### config.mk
export PLATFORM = asap7
export DESIGN_NAME = output_layer_flat
export DESIGN_NICKNAME = d
export VERILOG_FILES = /design/src/rtl/output_layer_pkg.sv /design/src/rtl/output_layer_if.sv /design/src/rtl/output_layer_plan_sigmoid.sv /design/src/rtl/output_layer.sv /design/src/flat_wrapper.sv
export SDC_FILE = /design/constraint.sdc
export NUM_CORES = 1
export LEC_CHECK = 0
export ABC_AREA = 1
export CAP_MARGIN = 20
export CORE_MARGIN = 0.5
export CORE_UTILIZATION = 40
export CORNER = TC
export CTS_CLUSTER_SIZE = 10
export DETAILED_ROUTE_END_ITERATION = 8
export DONT_BUFFER_PORTS = 1
export HOLD_SLACK_MARGIN = 10.0
export PLACE_DENSITY = 0.67
export SLEW_MARGIN = 20
export SYNTH_ARGS = -nofsm -noshare
export SYNTH_HDL_FRONTEND = slang
export SYNTH_SLANG_ARGS = --single-unit
### constraint.sdc
# times in ps, capacitances in fF
create_clock -name Clock -period 1924 [get_ports Clock]
set_clock_uncertainty 15 [all_clocks]
set_input_delay 96.2 -clock Clock [delete_from_list [all_inputs] [get_ports Clock]]
set_output_delay 96.2 -clock Clock [all_outputs]
set_load 10 [all_outputs]
### src/rtl/output_layer_pkg.sv
// Shared types and constants for the drowsiness-detector output layer.
// Holds the state encoding, layer sizes, default weights and PLAN breakpoints.
package outlayer_pkg;

    localparam int N_HID = 5;
    localparam int N_OUT = 3;
    localparam int WGT_W = 10;
    localparam int ACC_W = 24;
    localparam int N_WGT = 18;
    localparam int Z_W   = ACC_W - 8;

    typedef enum logic [3:0] {
        S_IDLE = 4'd0,
        S_MAC  = 4'd1,
        S_ACT  = 4'd2,
        S_ARG  = 4'd3,
        S_DONE = 4'd4
    } state_t;

    // PLAN breakpoints and offsets, all in Q.10 (x1024)
    localparam logic [Z_W:0] PLAN_SAT  = (Z_W+1)'(5120);
    localparam logic [Z_W:0] PLAN_BP2  = (Z_W+1)'(2432);
    localparam logic [Z_W:0] PLAN_BP1  = (Z_W+1)'(1024);
    localparam logic [Z_W:0] PLAN_OFF2 = (Z_W+1)'(864);
    localparam logic [Z_W:0] PLAN_OFF1 = (Z_W+1)'(640);
    localparam logic [Z_W:0] PLAN_OFF0 = (Z_W+1)'(512);
    localparam logic [Z_W:0] PLAN_ONE  = (Z_W+1)'(1024);
    localparam logic [Z_W:0] PLAN_MAXV = (Z_W+1)'(1023);

    // Default weight table, index n*6+k, k=5 is the bias (signed Q2.8)
    function automatic logic [WGT_W-1:0] default_wgt(input logic [4:0] idx);
        case (idx)
            5'd0:    return 10'h100;
            5'd8:    return 10'h1FF;
            5'd11:   return 10'h080;
            5'd13:   return 10'h380;
            default: return '0;
        endcase
    endfunction

endpackage

### src/rtl/output_layer_if.sv
// Handshake, weight-load and result bus of the output layer.
interface output_layer_if;
    import outlayer_pkg::*;

    logic                        Start;
    logic [N_HID-1:0][9:0]       hidVal;
    logic                        WE;
    logic [4:0]                  wAddr;
    logic [WGT_W-1:0]            wData;
    logic [N_OUT-1:0][9:0]       outVal1;
    logic [1:0]                  cls;
    logic                        Done;
    logic                        Busy;
    logic [3:0]                  state;
    logic [4:0]                  address;

    modport master (
        output Start, hidVal, WE, wAddr, wData,
        input  outVal1, cls, Done, Busy, state, address
    );

    modport slave (
        input  Start, hidVal, WE, wAddr, wData,
        output outVal1, cls, Done, Busy, state, address
    );
endinterface

### src/rtl/output_layer_plan_sigmoid.sv
// Piecewise-linear (PLAN) sigmoid: signed Q.10 in, unsigned Q0.10 out, truncating.
module plan_sigmoid
    import outlayer_pkg::*;
(
    input  logic signed [Z_W-1:0] i_z,
    output logic        [9:0]     o_y
);
    logic [Z_W:0] w_a;
    logic [Z_W:0] w_pos;
    logic [Z_W:0] w_y;

    always_comb begin
        // one extra bit so the most negative input has a representable magnitude
        w_a = i_z[Z_W-1] ? ((Z_W+1)'(0) - {i_z[Z_W-1], i_z}) : {1'b0, i_z};
        if (w_a >= PLAN_SAT)      w_pos = PLAN_ONE;
        else if (w_a >= PLAN_BP2) w_pos = (w_a >> 5) + PLAN_OFF2;
        else if (w_a >= PLAN_BP1) w_pos = (w_a >> 3) + PLAN_OFF1;
        else                      w_pos = (w_a >> 2) + PLAN_OFF0;
        w_y = i_z[Z_W-1] ? (PLAN_ONE - w_pos) : w_pos;
        o_y = (w_y > PLAN_MAXV) ? 10'd1023 : w_y[9:0];
    end
endmodule

### src/rtl/output_layer.sv
// Output layer: sequential MAC over 5 hidden inputs x 3 neurons, PLAN sigmoid, argmax.
// Optional run-time weight loading is enabled by defining OUTLAYER_WLOAD_EN.
module output_layer
    import outlayer_pkg::*;
(
    input  logic          Clock,
    input  logic          Rst,
    output_layer_if.slave bus
);
    state_t                   r_state, w_next;
    logic [1:0]               r_n;
    logic [2:0]               r_k;
    logic [N_HID-1:0][9:0]    r_hid;
    logic signed [ACC_W-1:0]  r_acc;
    logic [N_OUT-1:0][9:0]    r_out;
    logic [1:0]               r_cls;

    logic [4:0]               w_addr;
    logic [WGT_W-1:0]         w_wgt;
    logic [9:0]               w_hsel;
    logic signed [20:0]       w_prod;
    logic signed [ACC_W-1:0]  w_term;
    logic [9:0]               w_y;
    logic [1:0]               w_cls;

    assign w_addr = 5'(r_n) * 5'd6 + 5'(r_k);

`ifdef OUTLAYER_WLOAD_EN
    logic [WGT_W-1:0] r_wgt [N_WGT];

    always_ff @(posedge Clock or negedge Rst) begin
        if (!Rst) begin
            for (int i = 0; i < N_WGT; i++) r_wgt[i] <= default_wgt(5'(i));
        end else if (bus.WE && (bus.wAddr < 5'(N_WGT))) begin
            r_wgt[bus.wAddr] <= bus.wData;
        end
    end

    assign w_wgt = r_wgt[w_addr];
`else
    logic w_unused;
    assign w_unused = ^{bus.WE, bus.wAddr, bus.wData};
    assign w_wgt    = default_wgt(w_addr);
`endif

    always_comb begin
        case (r_k)
            3'd0:    w_hsel = r_hid[0];
            3'd1:    w_hsel = r_hid[1];
            3'd2:    w_hsel = r_hid[2];
            3'd3:    w_hsel = r_hid[3];
            3'd4:    w_hsel = r_hid[4];
            default: w_hsel = '0;
        endcase
        w_prod = $signed({1'b0, w_hsel}) * $signed(w_wgt);
        // bias is Q2.8; shifting by 10 aligns it with the Q.18 products
        if (r_k == 3'd5) w_term = {{4{w_wgt[WGT_W-1]}}, w_wgt, 10'b0};
        else             w_term = {{3{w_prod[20]}}, w_prod};
    end

    plan_sigmoid u_plan (
        .i_z (r_acc[ACC_W-1:8]),
        .o_y (w_y)
    );

    always_comb begin
        w_cls = 2'd0;
        if (r_out[1] > r_out[0]) w_cls = 2'd1;
        if (r_out[2] > r_out[w_cls]) w_cls = 2'd2;
    end

    always_comb begin
        w_next = r_state;
        case (r_state)
            S_IDLE:  if (bus.Start) w_next = S_MAC;
            S_MAC:   if (r_k == 3'd5) w_next = S_ACT;
            S_ACT:   w_next = (r_n == 2'd2) ? S_ARG : S_MAC;
            S_ARG:   w_next = S_DONE;
            S_DONE:  w_next = S_IDLE;
            default: w_next = S_IDLE;
        endcase
    end

    always_ff @(posedge Clock or negedge Rst) begin
        if (!Rst) r_state <= S_IDLE;
        else      r_state <= w_next;
    end

    always_ff @(posedge Clock or negedge Rst) begin
        if (!Rst) begin
            r_n   <= '0;
            r_k   <= '0;
            r_hid <= '0;
            r_acc <= '0;
            r_out <= '0;
            r_cls <= '0;
        end else begin
            case (r_state)
                S_IDLE: if (bus.Start) begin
                    r_hid <= bus.hidVal;
                    r_acc <= '0;
                    r_n   <= '0;
                    r_k   <= '0;
                end
                S_MAC: begin
                    r_acc <= r_acc + w_term;
                    if (r_k != 3'd5) r_k <= r_k + 3'd1;
                end
                S_ACT: begin
                    r_out[r_n] <= w_y;
                    if (r_n != 2'd2) begin
                        r_n   <= r_n + 2'd1;
                        r_k   <= '0;
                        r_acc <= '0;
                    end
                end
                S_ARG:   r_cls <= w_cls;
                default: ;
            endcase
        end
    end

    assign bus.outVal1 = r_out;
    assign bus.cls     = r_cls;
    assign bus.Done    = (r_state == S_DONE);
    assign bus.Busy    = (r_state != S_IDLE);
    assign bus.state   = r_state;
    assign bus.address = w_addr;
endmodule

### src/flat_wrapper.sv
// flat-port wrapper written by rule: the top's interface ports become plain ports
module output_layer_flat import outlayer_pkg::*;
  (Clock, Rst, bus_Start, bus_hidVal, bus_WE, bus_wAddr, bus_wData, bus_outVal1, bus_cls, bus_Done, bus_Busy, bus_state, bus_address);
  output_layer_if bus_i ();
  input  logic Clock;
  input  logic Rst;
  input wire logic [$bits(bus_i.Start)-1:0] bus_Start;
  input wire logic [$bits(bus_i.hidVal)-1:0] bus_hidVal;
  input wire logic [$bits(bus_i.WE)-1:0] bus_WE;
  input wire logic [$bits(bus_i.wAddr)-1:0] bus_wAddr;
  input wire logic [$bits(bus_i.wData)-1:0] bus_wData;
  output wire logic [$bits(bus_i.outVal1)-1:0] bus_outVal1;
  output wire logic [$bits(bus_i.cls)-1:0] bus_cls;
  output wire logic [$bits(bus_i.Done)-1:0] bus_Done;
  output wire logic [$bits(bus_i.Busy)-1:0] bus_Busy;
  output wire logic [$bits(bus_i.state)-1:0] bus_state;
  output wire logic [$bits(bus_i.address)-1:0] bus_address;
  assign bus_i.Start = bus_Start;
  assign bus_i.hidVal = bus_hidVal;
  assign bus_i.WE = bus_WE;
  assign bus_i.wAddr = bus_wAddr;
  assign bus_i.wData = bus_wData;
  assign bus_outVal1 = bus_i.outVal1;
  assign bus_cls = bus_i.cls;
  assign bus_Done = bus_i.Done;
  assign bus_Busy = bus_i.Busy;
  assign bus_state = bus_i.state;
  assign bus_address = bus_i.address;
  output_layer u_core (.Clock(Clock), .Rst(Rst), .bus(bus_i));
endmodule
---- Yosys cells after proc, flatten, opt, wreduce, memory -nomap -nowiden ----
Index checks and enable logic that the tools add are counted.
operators by class
  add/sub/neg operators ................... 9
  $mul .................................... 2
  divide/modulo/power cells ............... 0
  order comparisons ....................... 9
  equal/unequal tests ..................... 19
  shift operators ......................... 0
  muxes and demuxes ....................... 30
  bitwise logic cells ..................... 0
  reductions and logical operators ........ 12
operators by type and width
  kind                      number
  $mux W24                  3
  $pmux W24 S3              1
  $mux W17                  4
  $pmux W10 S5              1
  $pmux W10 S4              1
  $bwmux W30                1
  $mux W10                  3
  $add A24 B24 Y24          1
  $mul A11 B10 Y21          1
  $bmux W10 S2              1
  $demux W10 S2             1
  $gt A10 B10 Y1            2
  $ge A17 B11 Y1 const B    1
  $ge A17 B12 Y1 const B    1
  $ge A17 B13 Y1 const B    1
  $gt A17 B10 Y1 const B    1
  $sub A1 B16 Y17 const A   1
  $sub A11 B17 Y17 const A  1
  $add A15 B10 Y16 const B  1
  $mux W16                  1
  $pmux W4 S4               1
  $add A14 B10 Y15 const B  1
  $eq A5 B4 Y1 const B      3
  $add A12 B10 Y13 const B  1
  other kinds (33)          47
storage, ports and cells
  flip-flop bits (word level) ............. 115
  bits in latches ......................... 0
  RAM bits ................................ 0
  bits in read-only memories .............. 0
  input port bits ......................... 69
  output and inout bits ................... 43
  word-level logic and storage cells ...... 94
  memories ................................ 0

---- Longest topological paths before layout ----
Gate-level depths: netlist of the first run.
  depth in word-level cells ............... 11
  depth in mapped cells ................... 37

---- Hierarchy ----
From an unflattened synthesis of the first run, not the netlist that was laid out.
unflattened totals
  cells, all modules ...................... 1,609
  area total of the unflattened synthesis .. 191.887 um^2
by module, submodules not included
  module        instances  cells each  area each (um^2)
  output_layer  1          1,381       167.612
  plan_sigmoid  1          228         24.276

---- Worst setup path before layout of the first run ----
Ideal clock, no wire load.
  path type ............................... register to register
  from .................................... register u_core.r_k[0]
  to ...................................... register u_core.r_acc[22]
  arrival ................................. 1,045.5 ps
  data required time ...................... 1,885.8 ps
  setup slack ............................. 840.3 ps
  cell stages (with the launch flop) ...... 37
  path buffers ............................ 2
  clock period less this slack ............ 1,083.7 ps
  path through ............................ DFFASRHQNx1 > BUFx3 > NAND2x1 > NOR2x2 > AND2x2 > OR3x1 > AO221x1 > BUFx2 > AND2x2 > INVx1 > FAx1 > XOR2x2 > XOR2x2 > FAx1 > INVx1 > FAx1 > INVx1 > FAx1 > XOR2x2 > INVx1 > OA21x2 > OA21x2 > OA21x2 > INVx1 > AO21x1 > XOR2x2 > AND2x2 > NOR2x1 > INVx1 > OR3x1 > OAI21x1 > AOI21x1 > OAI21x1 > INVx1 > OAI21x1 > OAI21x1 > OAI21x1
between the ends
  cells in the longest elaborated chain, start to end .. 7
  elaborated cells on any way between the ends .. 17
  those cells by class .................... add/sub: 2; mul: 1; eq/ne: 8; mux: 4; reduce/logical: 2
RTL lines
  element                                           line                    RTL
  from (decl)                                       output_layer.sv:12      logic [2:0] r_k;
  from (signal assigned)                            output_layer.sv:107     if (r_k != 3'd5) r_k <= r_k + 3'd1;
  $add A5 B3 Y5                                     output_layer.sv:26      assign w_addr = 5'(r_n) * 5'd6 + 5'(r_k);
  $eq A5 B4 Y1 or $logic_not A5 Y1 (tied branches)  output_layer_pkg.sv:32  case (idx)
  $pmux W10 S4                                      output_layer_pkg.sv:32
  $mul A11 B10 Y21                                  output_layer.sv:55      w_prod = $signed({1'b0, w_hsel}) * $signed(w_wgt);
  $mux W24 (*)                                      output_layer.sv:57      if (r_k == 3'd5) w_term = {{4{w_wgt[WGT_W-1]}}, w_wgt, 10'b0};
  $add A24 B24 Y24 (*)                              output_layer.sv:106     r_acc <= r_acc + w_term;
  $pmux W24 S3 (*)                                  output_layer.sv:98      case (r_state)
  to (signal assigned)                              output_layer.sv:106
  to (decl)                                         output_layer.sv:14      logic signed [ACC_W-1:0] r_acc;
Every way passes the cells marked *; elsewhere a longest branch is shown, timed or not.
A chain may end at the register's enable or synchronous reset.

---- Worst setup path after layout of the first run ----
  from .................................... register u_core.r_k[2]
  to ...................................... register u_core.r_acc[19]
The elaborated chain is that of the path after synthesis.

==> metrics.md, run 1 <==
| Metric | Value |
|---|---|
| Status | `completed` |
| Combinational Power Share | `74.3%` |
| Yosys Warn Count | `1` |
| Most frequent CP cell | `INVx1` |
| FFs w/ async S/R, synth | `100%` |
| Synthesized instance count | `1411` |
| Post-route setup slack | `678 ps` |
| Cell area after synthesis | `167 um2` |
| Post-synthesis sequential area ratio | `25.8%` |
| Clock share of power | `10.0%` |
| Inserted Clock Buffers | `17` |
| Number of DRC markers in iteration 0 | `150` |
| DRC errors left | `0` |
| Critical path's largest stage delay | `120 ps` |
| Primary FF master, synth | `DFFASRHQNx1` |
| Final GP Congestion | `0.569` |
| Fin crit share | `64.7%` |
| Sw frac | `52.2%` |
| CTS tree | `done` |
| First-pass iteration count of the detailed router | `3` |
| Largest net degree at the start of global routing | `115` |
| Final WL | `3.08 mm` |
| Clk sinks | `114` |
| # Post-CTS Setup Buffers | `0` |
| Worst flop-to-flop path endpoint | `u_core.r_acc[19]` |
| Slowest library cell on the worst path | `DFFASRHQNx1` |
| H-Tree Depth | `4` |
| Switching pwr | `428 uW` |
| Crit path DAT | `1289 ps` |
| Hold Path Origin | `bus_hidVal[29]` |
| Dpl hpwl | `2.50 mm` |
| M3 GRT Util | `18.9%` |
| Chip Height | `21.4 um` |
| Place WS | `675 ps` |
| Nets | `1709` |
| Slack of the worst reg-to-reg path | `678 ps` |
| Dpl cells | `1637` |
| Clk Latency, worst-skew pair | `88 ps` |
| Pleak | `0.149 uW` |
| Measured slew at the worst slew-check pin | `236 ps` |
| CTS clock-pin slew for the worst setup and hold paths | `15 ps` |
| M4 Track Usage GR | `2.26%` |
| Hold Path Sink | `u_core.r_hid[29]` |
| RSZ-0062 raised after global routing | `no` |
| Peak VDD IR | `1.51 mV` |
| Commonest non-fill, non-tap cell in the layout | `INVx1` |
| Avg WL per Cell | `1.76 um` |
| Worst Path Required | `1967 ps` |
| TNS Setup | `0 ps` |
| Crit start category | `flip-flop` |
| Gr ovfl total | `0` |
| Num rows | `75` |
| PortBufs | `0` |
| Gr usage total | `8.47%` |
| Pwr Total | `819 uW` |
| Min Tclk post-route | `1246 ps` |
| Core Area | `412 um2` |
| Ports | `112` |
| R2R Path Start | `u_core.r_k[2]` |
| Max-cap check violation count | `0` |
| Finished Core Util | `44.9%` |
| Fraction of layout cells with a size suffix above 1 | `23.1%` |
| GR peak layer | `M3` |
| Via count | `11763` |
| Synth Register Bits | `114` |
| Worst hold path class | `in2reg` |
| Ant. Diodes | `0` |
| Reg power frac | `15.8%` |
| Post-Syn Area per Cell | `0.119 um2` |
| Final Hold Viols | `0` |
| Antenna Violating Nets Remaining | `0` |
| Crit. End Element | `flip-flop` |
| Yosys cell types | `44` |
| Maximum clock path buffer count | `2` |
| Slew headroom | `26.2%` |
| Drt via density | `6.71` |
| Post-route insts no fill | `1753` |
| Cell-internal power | `391 uW` |
| Area grow syn2layout | `10.7%` |
| Post-CTS Hold Buffers | `79` |
| First-pass GRT wire length | `5.14 mm` |
| Die X | `21.4 um` |
| M2 Use GR | `18.1%` |
| Hold path depth | `2` |
| Initial core utilization | `40.6%` |
| Crit-path max FO | `19` |
| CTS Root Cell | `BUFx4` |
| Kind of critical path | `reg2reg` |
| Vias in the first global route | `11297` |
| Number of slew-limit violations in the final report | `0` |
| Reg2reg path depth | `33` |
| Setup Viol. Count Final | `0` |
| Power per cell area | `4430 nW/um2` |
| FMAX | `803 MHz` |
| Most frequent cells in the layout | `INVx1 (253), NOR2x1 (153), NAND2x1 (134)` |
| Die footprint | `460 um2` |
[metal layers]
layer  wire length [um]  vias to the layer above
M2                 1120                     6536
M4                  243                       59
M6                    0                        0
M5                   57                        0
M1                    -                     4646
M3                 1670                      522
M7                    0                        -
[worst max-delay path by stage]
stage / startpoint / to / slack, ps / depth (start not counted)
3_5_place_dp: u_core.r_k[2] / u_core.r_acc[22] / 675 / 34
6_report: u_core.r_k[2] / u_core.r_acc[19] / 678 / 33
4_1_cts: u_core.r_k[2] / u_core.r_acc[22] / 673 / 34
3_3_place_gp: u_core.r_k[2] / u_core.r_acc[22] / 683 / 34
5_1_grt: u_core.r_k[2] / u_core.r_acc[22] / 623 / 34
2_1_floorplan: u_core.r_k[0] / u_core.r_acc[22] / 840 / 36
[stage by stage]
stage | cell area [um2] | hold WS (ps)
global route | 185 | 10.1
CTS | 185 | 10.0
detailed placement | 174 | 41.7
floorplan | 172 | 39.3
global placement | 174 | 40.5
finish | 185 | 16.0
[synth_stat cells, types with 12 or more instances]
cell / instances / share of area (%)
NAND2x1: 134 / 7.0
INVx1: 253 / 6.6
AO32x1: 12 / 0.84
XOR2x2: 84 / 8.1
NAND3x1: 12 / 1.2
BUFx2: 32 / 1.4
AO21x1: 114 / 6.0
AO22x1: 12 / 0.94
AOI21x1: 65 / 4.5
OAI21x1: 73 / 5.1
NOR2x1: 153 / 8.0
OR3x1: 18 / 0.94
AND2x2: 70 / 3.7
FAx1: 50 / 6.1
OA21x2: 49 / 3.0
OAI22x1: 12 / 1.0
DFFASRHQNx1: 114 / 26
AND3x1: 61 / 3.2
OR2x2: 14 / 0.73
[logic make-up after synthesis]
family          after synthesis  synth area share [%]
compound gates              356                  23.0
xor+xnor                     97                  9.32
fa+ha+maj                    56                  6.57
buf+inv                     300                  8.77
flops                       114                  25.8
other cells                   2                0.0523
simple gates                486                  26.4
[cell type report]
| cell class | instances | area [um2] |
|---|---|---|
| Timing Repair Buffer | 86 | 6.40 |
| Tie cell | 115 | 5.03 |
| Sequential cell | 114 | 43.2 |
| Fill cell | 2090 | 227 |
| Tap cell | 150 | 4.37 |
| Multi-Input combinational cell | 995 | 109 |
| Clock buffer | 23 | 4.40 |
| Clock inverter | 9 | 0.831 |
| Inverter | 261 | 11.6 |
[power groups by stage]
stage / Sequential (uW) / Clock [uW] / Combinational, uW
after floorplan: 123 / 0 / 566
after global placement: 130 / 0 / 598
after detailed placement: 131 / 0 / 603
after CTS: 129 / 82.9 / 611
after global routing: 131 / 85.0 / 639
final: 129 / 81.7 / 608
[critical path, delay by kind of cell, from the launching register on]
family | cells | cell delay, ps
flip-flops | 1 | 120
AO/OA/AOI/OAI | 10 | 225
XOR/XNOR | 4 | 175
AND/OR/NAND/NOR | 9 | 262
buffers and inverters | 6 | 151
adder cells (fa/ha/maj) | 4 | 259
[flip-flops by register name (all words and copies together) (netlist names)]
name / count
u_core.r_acc: 24
u_core.r_n: 2
u_core.r_hid: 50
u_core.bus.outVal1: 30
u_core.bus.state: 3
u_core.bus.cls: 2
u_core.r_k: 3
Power figures use the tool's default switching activity.
==> run 2: changes to the inputs <==
Clock period 1924 ps to 1239 ps, I/O delays scaled along.
==> run 2 against run 1 <==
  * Wire length grew 4.8%
  * Sequential power grew 53%
  * Utilization grew 1.6 points
  * Power grew 60%
  * Worst hold slack gained 0.57 ps
  * Register-to-register slack lost 620 ps
  * Non-clock buffer count grew 84
  * Die area is the same
  * Flip-flop and latch count is the same
  * Count of clock-buffer cells in the layout shrank 2
  * Design area grew 3.6%
  * Clock power grew 58%
==> metrics.md, run 2 (synthesis gave the netlist of run 1 again) <==
| Metric | Value |
|---|---|
| Ports | `112` |
| Finished Core Util | `46.5%` |
| Final GP Congestion | `0.567` |
| Reg power frac | `15.1%` |
| Area grow syn2layout | `14.6%` |
| Worst hold path class | `in2reg` |
| Avg WL per Cell | `1.76 um` |
| RSZ-0062 raised after global routing | `no` |
| Core Area | `412 um2` |
| Min Tclk post-route | `1178 ps` |
| Drt via density | `6.61` |
| TNS Setup | `0 ps` |
| Pleak | `0.156 uW` |
| First-pass GRT wire length | `5.33 mm` |
| Num rows | `75` |
| Hold Path Sink | `u_core.r_hid[17]` |
| Largest register by flop count | `u_core.r_hid` |
| FMAX | `849 MHz` |
| Maximum clock path buffer count | `2` |
| Slowest library cell on the worst path | `FAx1` |
| Initial core utilization | `40.6%` |
| Largest net degree at the start of global routing | `71` |
| Commonest non-fill, non-tap cell in the layout | `INVx1` |
| Number of DRC markers in iteration 0 | `200` |
| Most frequent cells in the layout | `INVx1 (253), BUFx2 (157), NOR2x1 (153), NAND2x1 (134)` |
| Combinational Power Share | `75.1%` |
| R2R Path Start | `u_core.r_k[0]` |
| Ant. Diodes | `0` |
| Antenna Violating Nets Remaining | `0` |
| Max-cap check violation count | `0` |
| Clock share of power | `9.8%` |
| Setup Viol. Count Final | `0` |
| Post-route setup slack | `60.6 ps` |
| Fin crit share | `95.1%` |
| Critical path's largest stage delay | `96 ps` |
| Kind of critical path | `reg2reg` |
| First-pass iteration count of the detailed router | `4` |
| Gr ovfl total | `0` |
| Slack of the worst reg-to-reg path | `61 ps` |
| CTS clock-pin slew for the worst setup and hold paths | `16 ps` |
| CTS Root Cell | `BUFx4` |
| Gr usage total | `8.79%` |
| Fillers | `2115` |
| Place WS | `48.5 ps` |
| Most frequent CP cell | `INVx1` |
| Crit. End Element | `flip-flop` |
| Max reg flops | `50` |
| Worst Path Required | `1290 ps` |
| Cell-internal power | `632 uW` |
| PortBufs | `0` |
| Crit-path max FO | `8` |
| Fraction of layout cells with a size suffix above 1 | `27.0%` |
| Chip Height | `21.4 um` |
| Reg2reg path depth | `33` |
| Slew headroom | `31.2%` |
| Dpl hpwl | `2.51 mm` |
| Via count | `12148` |
| H-Tree Depth | `4` |
| Hold path depth | `4` |
| Vias in the first global route | `11603` |
| Crit path DAT | `1229 ps` |
| Status | `completed` |
| Number of slew-limit violations in the final report | `0` |
| Switching pwr | `680 uW` |
| Clk sinks | `114` |
| Hold Path Origin | `bus_hidVal[17]` |
| Clk Latency, worst-skew pair | `87 ps` |
| Die footprint | `460 um2` |
| Measured slew at the worst slew-check pin | `220 ps` |
| Final Hold Viols | `0` |
| Sw frac | `51.8%` |
| DRC errors left | `0` |
| Nets | `1793` |
| Final WL | `3.23 mm` |
| Inserted Clock Buffers | `17` |
| Power per cell area | `6840 nW/um2` |
| Die X | `21.4 um` |
| Peak VDD IR | `2.13 mV` |
| CTS tree | `done` |
| Crit start category | `flip-flop` |
| Worst flop-to-flop path endpoint | `u_core.r_acc[22]` |
-- run 2: cell types whose count changed in the layout (fill, tap and decap cells not counted), sizes merged --
cell	change
INV	+1
BUF	+82
CKINVDC	+1
-- run 2: metrics by stage --
stage | area [um2] | hold WS [ps] | total power [uW] | instances
3_3_place_gp | 174 | 36.3 | 1130 | 1645
4_1_cts | 191 | 10.1 | 1310 | 1833
6_report | 192 | 16.6 | 1310 | 1837
3_5_place_dp | 174 | 35.4 | 1140 | 1645
2_1_floorplan | 172 | 25.8 | 1070 | 1524
5_1_grt | 192 | 8.48 | 1370 | 1837
-- run 2: worst max-delay path, delay by kind of cell, from the launching register on --
family,cells,cell delay (ps)
xor gates and xnor gates,3,118
buffers and inverters,8,155
and+or+nand+nor,8,320
AOI/OAI and AO/OA,10,206
DFF,1,91
adders and majority gates,4,245
-- run 2: timing repair --
action                                  4_1_cts  5_1_grt
hold endpoints to repair                    167        3
hold buffers                                156        3
endpoints found under the setup margin        0        1
setup buffers                                 0        1
-- run 2: final cells by class --
| type | instances | area (um2) | share of cell area (%) |
|---|---|---|---|
| Clock buffer | 21 | 4.18 | 2.18 |
| Sequential cell | 114 | 43.2 | 22.5 |
| Tap cell | 150 | 4.37 | 2.28 |
| Clock inverter | 11 | 1.31 | 0.684 |
| Inverter | 261 | 11.6 | 6.04 |
| Multi-Input combinational cell | 995 | 109 | 57.0 |
| Timing Repair Buffer | 170 | 12.8 | 6.65 |
| Tie cell | 115 | 5.03 | 2.62 |
-- run 2: worst max path at each step --
stage	from	to
after floorplan	u_core.r_k[0]	u_core.r_acc[22]
after global placement	u_core.r_k[0]	u_core.r_acc[22]
after detailed placement	u_core.r_k[0]	u_core.r_acc[22]
after CTS	u_core.r_k[0]	u_core.r_acc[22]
after global routing	u_core.r_k[0]	u_core.r_acc[22]
final	u_core.r_k[0]	u_core.r_acc[22]
-- run 2: metal layers --
layer	vias up	wire length [um]	track usage (%)	part of all wire (%)
M1	4816	-	-	-
M2	6782	1190	19.1	37
M3	496	1790	19.9	55
M4	54	213	2.06	6.6
M5	0	44	1.34	1.4
M6	0	0	0	0
M7	-	0	0	0
-- run 2: power groups by stage --
stage               combinational [uW]  clock [uW]  sequential (uW)
floorplan                          879           0              192
global placement                   934           0              200
detailed placement                 942           0              201
CTS                                984         131              198
global route                      1030         135              201
finish                             985         129              198
==> run 3: changes to the inputs <==
Settings changed: CAP_MARGIN 20 to unset, CORE_MARGIN 0.5 to 1.2, CTS_BUF_LIST set to BUFx2_ASAP7_75t_R BUFx4_ASAP7_75t_R BUFx8_ASAP7_75t_R.
==> run 3 against run 2 <==
  * Sequential share of layout area grew 0.18 points
  * Utilization shrank 0.37 points
  * Clock power shrank 22%
  * Sequential power is essentially flat
  * Setup slack gained 4.9 ps
==> metrics.md, run 3 (synthesis gave the netlist of run 1 again) <==
| Metric | Value |
|---|---|
| Status | `completed` |
| Crit path DAT | `1219 ps` |
| FMAX | `852 MHz` |
| Crit. End Element | `flip-flop` |
| Kind of critical path | `reg2reg` |
| Pwr Total | `1280 uW` |
| Most frequent CP cell | `INVx1` |
| Worst Path Required | `1284 ps` |
| Combinational Power Share | `76.6%` |
| Hold Path Origin | `bus_Start` |
| Fin crit share | `94.7%` |
| First-pass iteration count of the detailed router | `4` |
| Power per cell area | `6750 nW/um2` |
| Cell-internal power | `613 uW` |
| Via count | `12126` |
| Peak VDD IR | `2.23 mV` |
| Most frequent cells in the layout | `INVx1 (253), BUFx2 (159), NOR2x1 (153), NAND2x1 (133)` |
| Commonest non-fill, non-tap cell in the layout | `INVx1` |
| Chip Height | `22.8 um` |
| Max-cap check violation count | `0` |
| Maximum clock path buffer count | `2` |
| Antenna Violating Nets Remaining | `0` |
| Avg WL per Cell | `1.79 um` |
| Die footprint | `522 um2` |
| Sw frac | `52.3%` |
| Number of slew-limit violations in the final report | `0` |
| Clk sinks | `114` |
| Crit start category | `flip-flop` |
| Area grow syn2layout | `13.7%` |
| Ports | `112` |
| Largest register by flop count | `u_core.r_hid` |
| Finished Core Util | `46.1%` |
| Hold Path Sink | `u_core.r_hid[21]` |
| Number of DRC markers in iteration 0 | `271` |
| Critical path's largest stage delay | `98 ps` |
| Drt via density | `6.61` |
| Max reg flops | `50` |
| Clk Latency, worst-skew pair | `84 ps` |
| Final Hold Viols | `0` |
| Clock share of power | `7.9%` |
| Measured slew at the worst slew-check pin | `259 ps` |
| CTS clock-pin slew for the worst setup and hold paths | `16 ps` |
| Pleak | `0.153 uW` |
| Slew headroom | `19.1%` |
| Num rows | `75` |
| Hold path depth | `4` |
| Fraction of layout cells with a size suffix above 1 | `26.9%` |
| Gr usage total | `7.86%` |
| Gr ovfl total | `0` |
| H-Tree Depth | `4` |
| Setup Viol. Count Final | `0` |
| Crit-path max FO | `11` |
| DRC errors left | `0` |
| First-pass GRT wire length | `5.50 mm` |
| Vias in the first global route | `11643` |
| Die X | `22.8 um` |
| Worst hold path class | `in2reg` |
| Slack of the worst reg-to-reg path | `65 ps` |
| Final GP Congestion | `0.566` |
| Initial core utilization | `40.6%` |
| TNS Setup | `0 ps` |
| Nets | `1791` |
| RSZ-0062 raised after global routing | `no` |
| PortBufs | `0` |
| Dpl hpwl | `2.59 mm` |
| Inserted Clock Buffers | `17` |
| Min Tclk post-route | `1174 ps` |
| Core Area | `412 um2` |
| Slowest library cell on the worst path | `DFFASRHQNx1` |
| CTS tree | `done` |
| Ant. Diodes | `0` |
| Switching pwr | `671 uW` |
| Reg2reg path depth | `33` |
| Worst flop-to-flop path endpoint | `u_core.r_acc[22]` |
| Reg power frac | `15.5%` |
| Largest net degree at the start of global routing | `70` |
| CTS Root Cell | `BUFx4` |
| R2R Path Start | `u_core.r_k[0]` |
| Final WL | `3.29 mm` |
## run 3: cell types whose count changed in the layout (fill, tap and decap cells not counted), sizes merged
cell and change:
CKINVDC -1, BUF -1, INV -1
## run 3: layout make-up
cell class / instances / area (um2)
Clock buffer: 22 / 3.47
Clock inverter: 9 / 0.700
Fill cell: 2054 / 222
Inverter: 261 / 11.6
Multi-Input combinational cell: 995 / 109
Sequential cell: 114 / 43.2
Tap cell: 150 / 4.37
Tie cell: 115 / 5.03
Timing Repair Buffer: 168 / 12.5
## run 3: metal layers
layer  GRT usage [%]  vias to the layer above  routed length [um]
M1                 -                     4812                   -
M2              16.8                     6754                1180
M3              17.4                      502                1800
M4              2.34                       58                 261
M5              1.25                        0                  50
M6                 0                        0                   0
M7                 0                        -                   0
## run 3: critical path, delay by kind of cell, from the launching register on
kind,cells,cell delay [ps]
fa+ha+maj,4,242
xor+xnor,3,118
simple gates,8,308
flops,1,98
buf+inv,8,154
compound gates,10,207
## run 3: worst max-delay path by stage
stage,from,end,slack (ps),depth (start not counted)
floorplan,u_core.r_k[0],u_core.r_acc[22],155,36
global placement,u_core.r_k[0],u_core.r_acc[22],50,34
detailed placement,u_core.r_k[0],u_core.r_acc[22],40,34
CTS,u_core.r_k[0],u_core.r_acc[22],43,34
global route,u_core.r_k[0],u_core.r_acc[22],13,33
finish,u_core.r_k[0],u_core.r_acc[22],65,33
## run 3: timing repair
action / CTS / global route
endpoints found under the setup margin: 0 / 3
endpoints found under the hold margin: 167 / 4
setup buffers: 0 / 1
hold buffers: 156 / 1
## run 3: power groups by stage
stage	Clock [uW]	Sequential [uW]	Combinational, uW
2_1_floorplan	0	192	879
3_3_place_gp	0	201	935
3_5_place_dp	0	201	944
4_1_cts	102	199	985
5_1_grt	106	202	1030
6_report	101	199	984
## run 3: stage by stage
step | cell area, um2 | hold slack, ps | setup WS, ps | instances
after global placement | 174 | 38.1 | 49.7 | 1645
final | 190 | 17.0 | 65.5 | 1834
after floorplan | 172 | 25.8 | 155 | 1524
after CTS | 190 | 12.3 | 42.7 | 1832
after global routing | 190 | 10.2 | 12.8 | 1834
after detailed placement | 174 | 36.6 | 40.1 | 1645
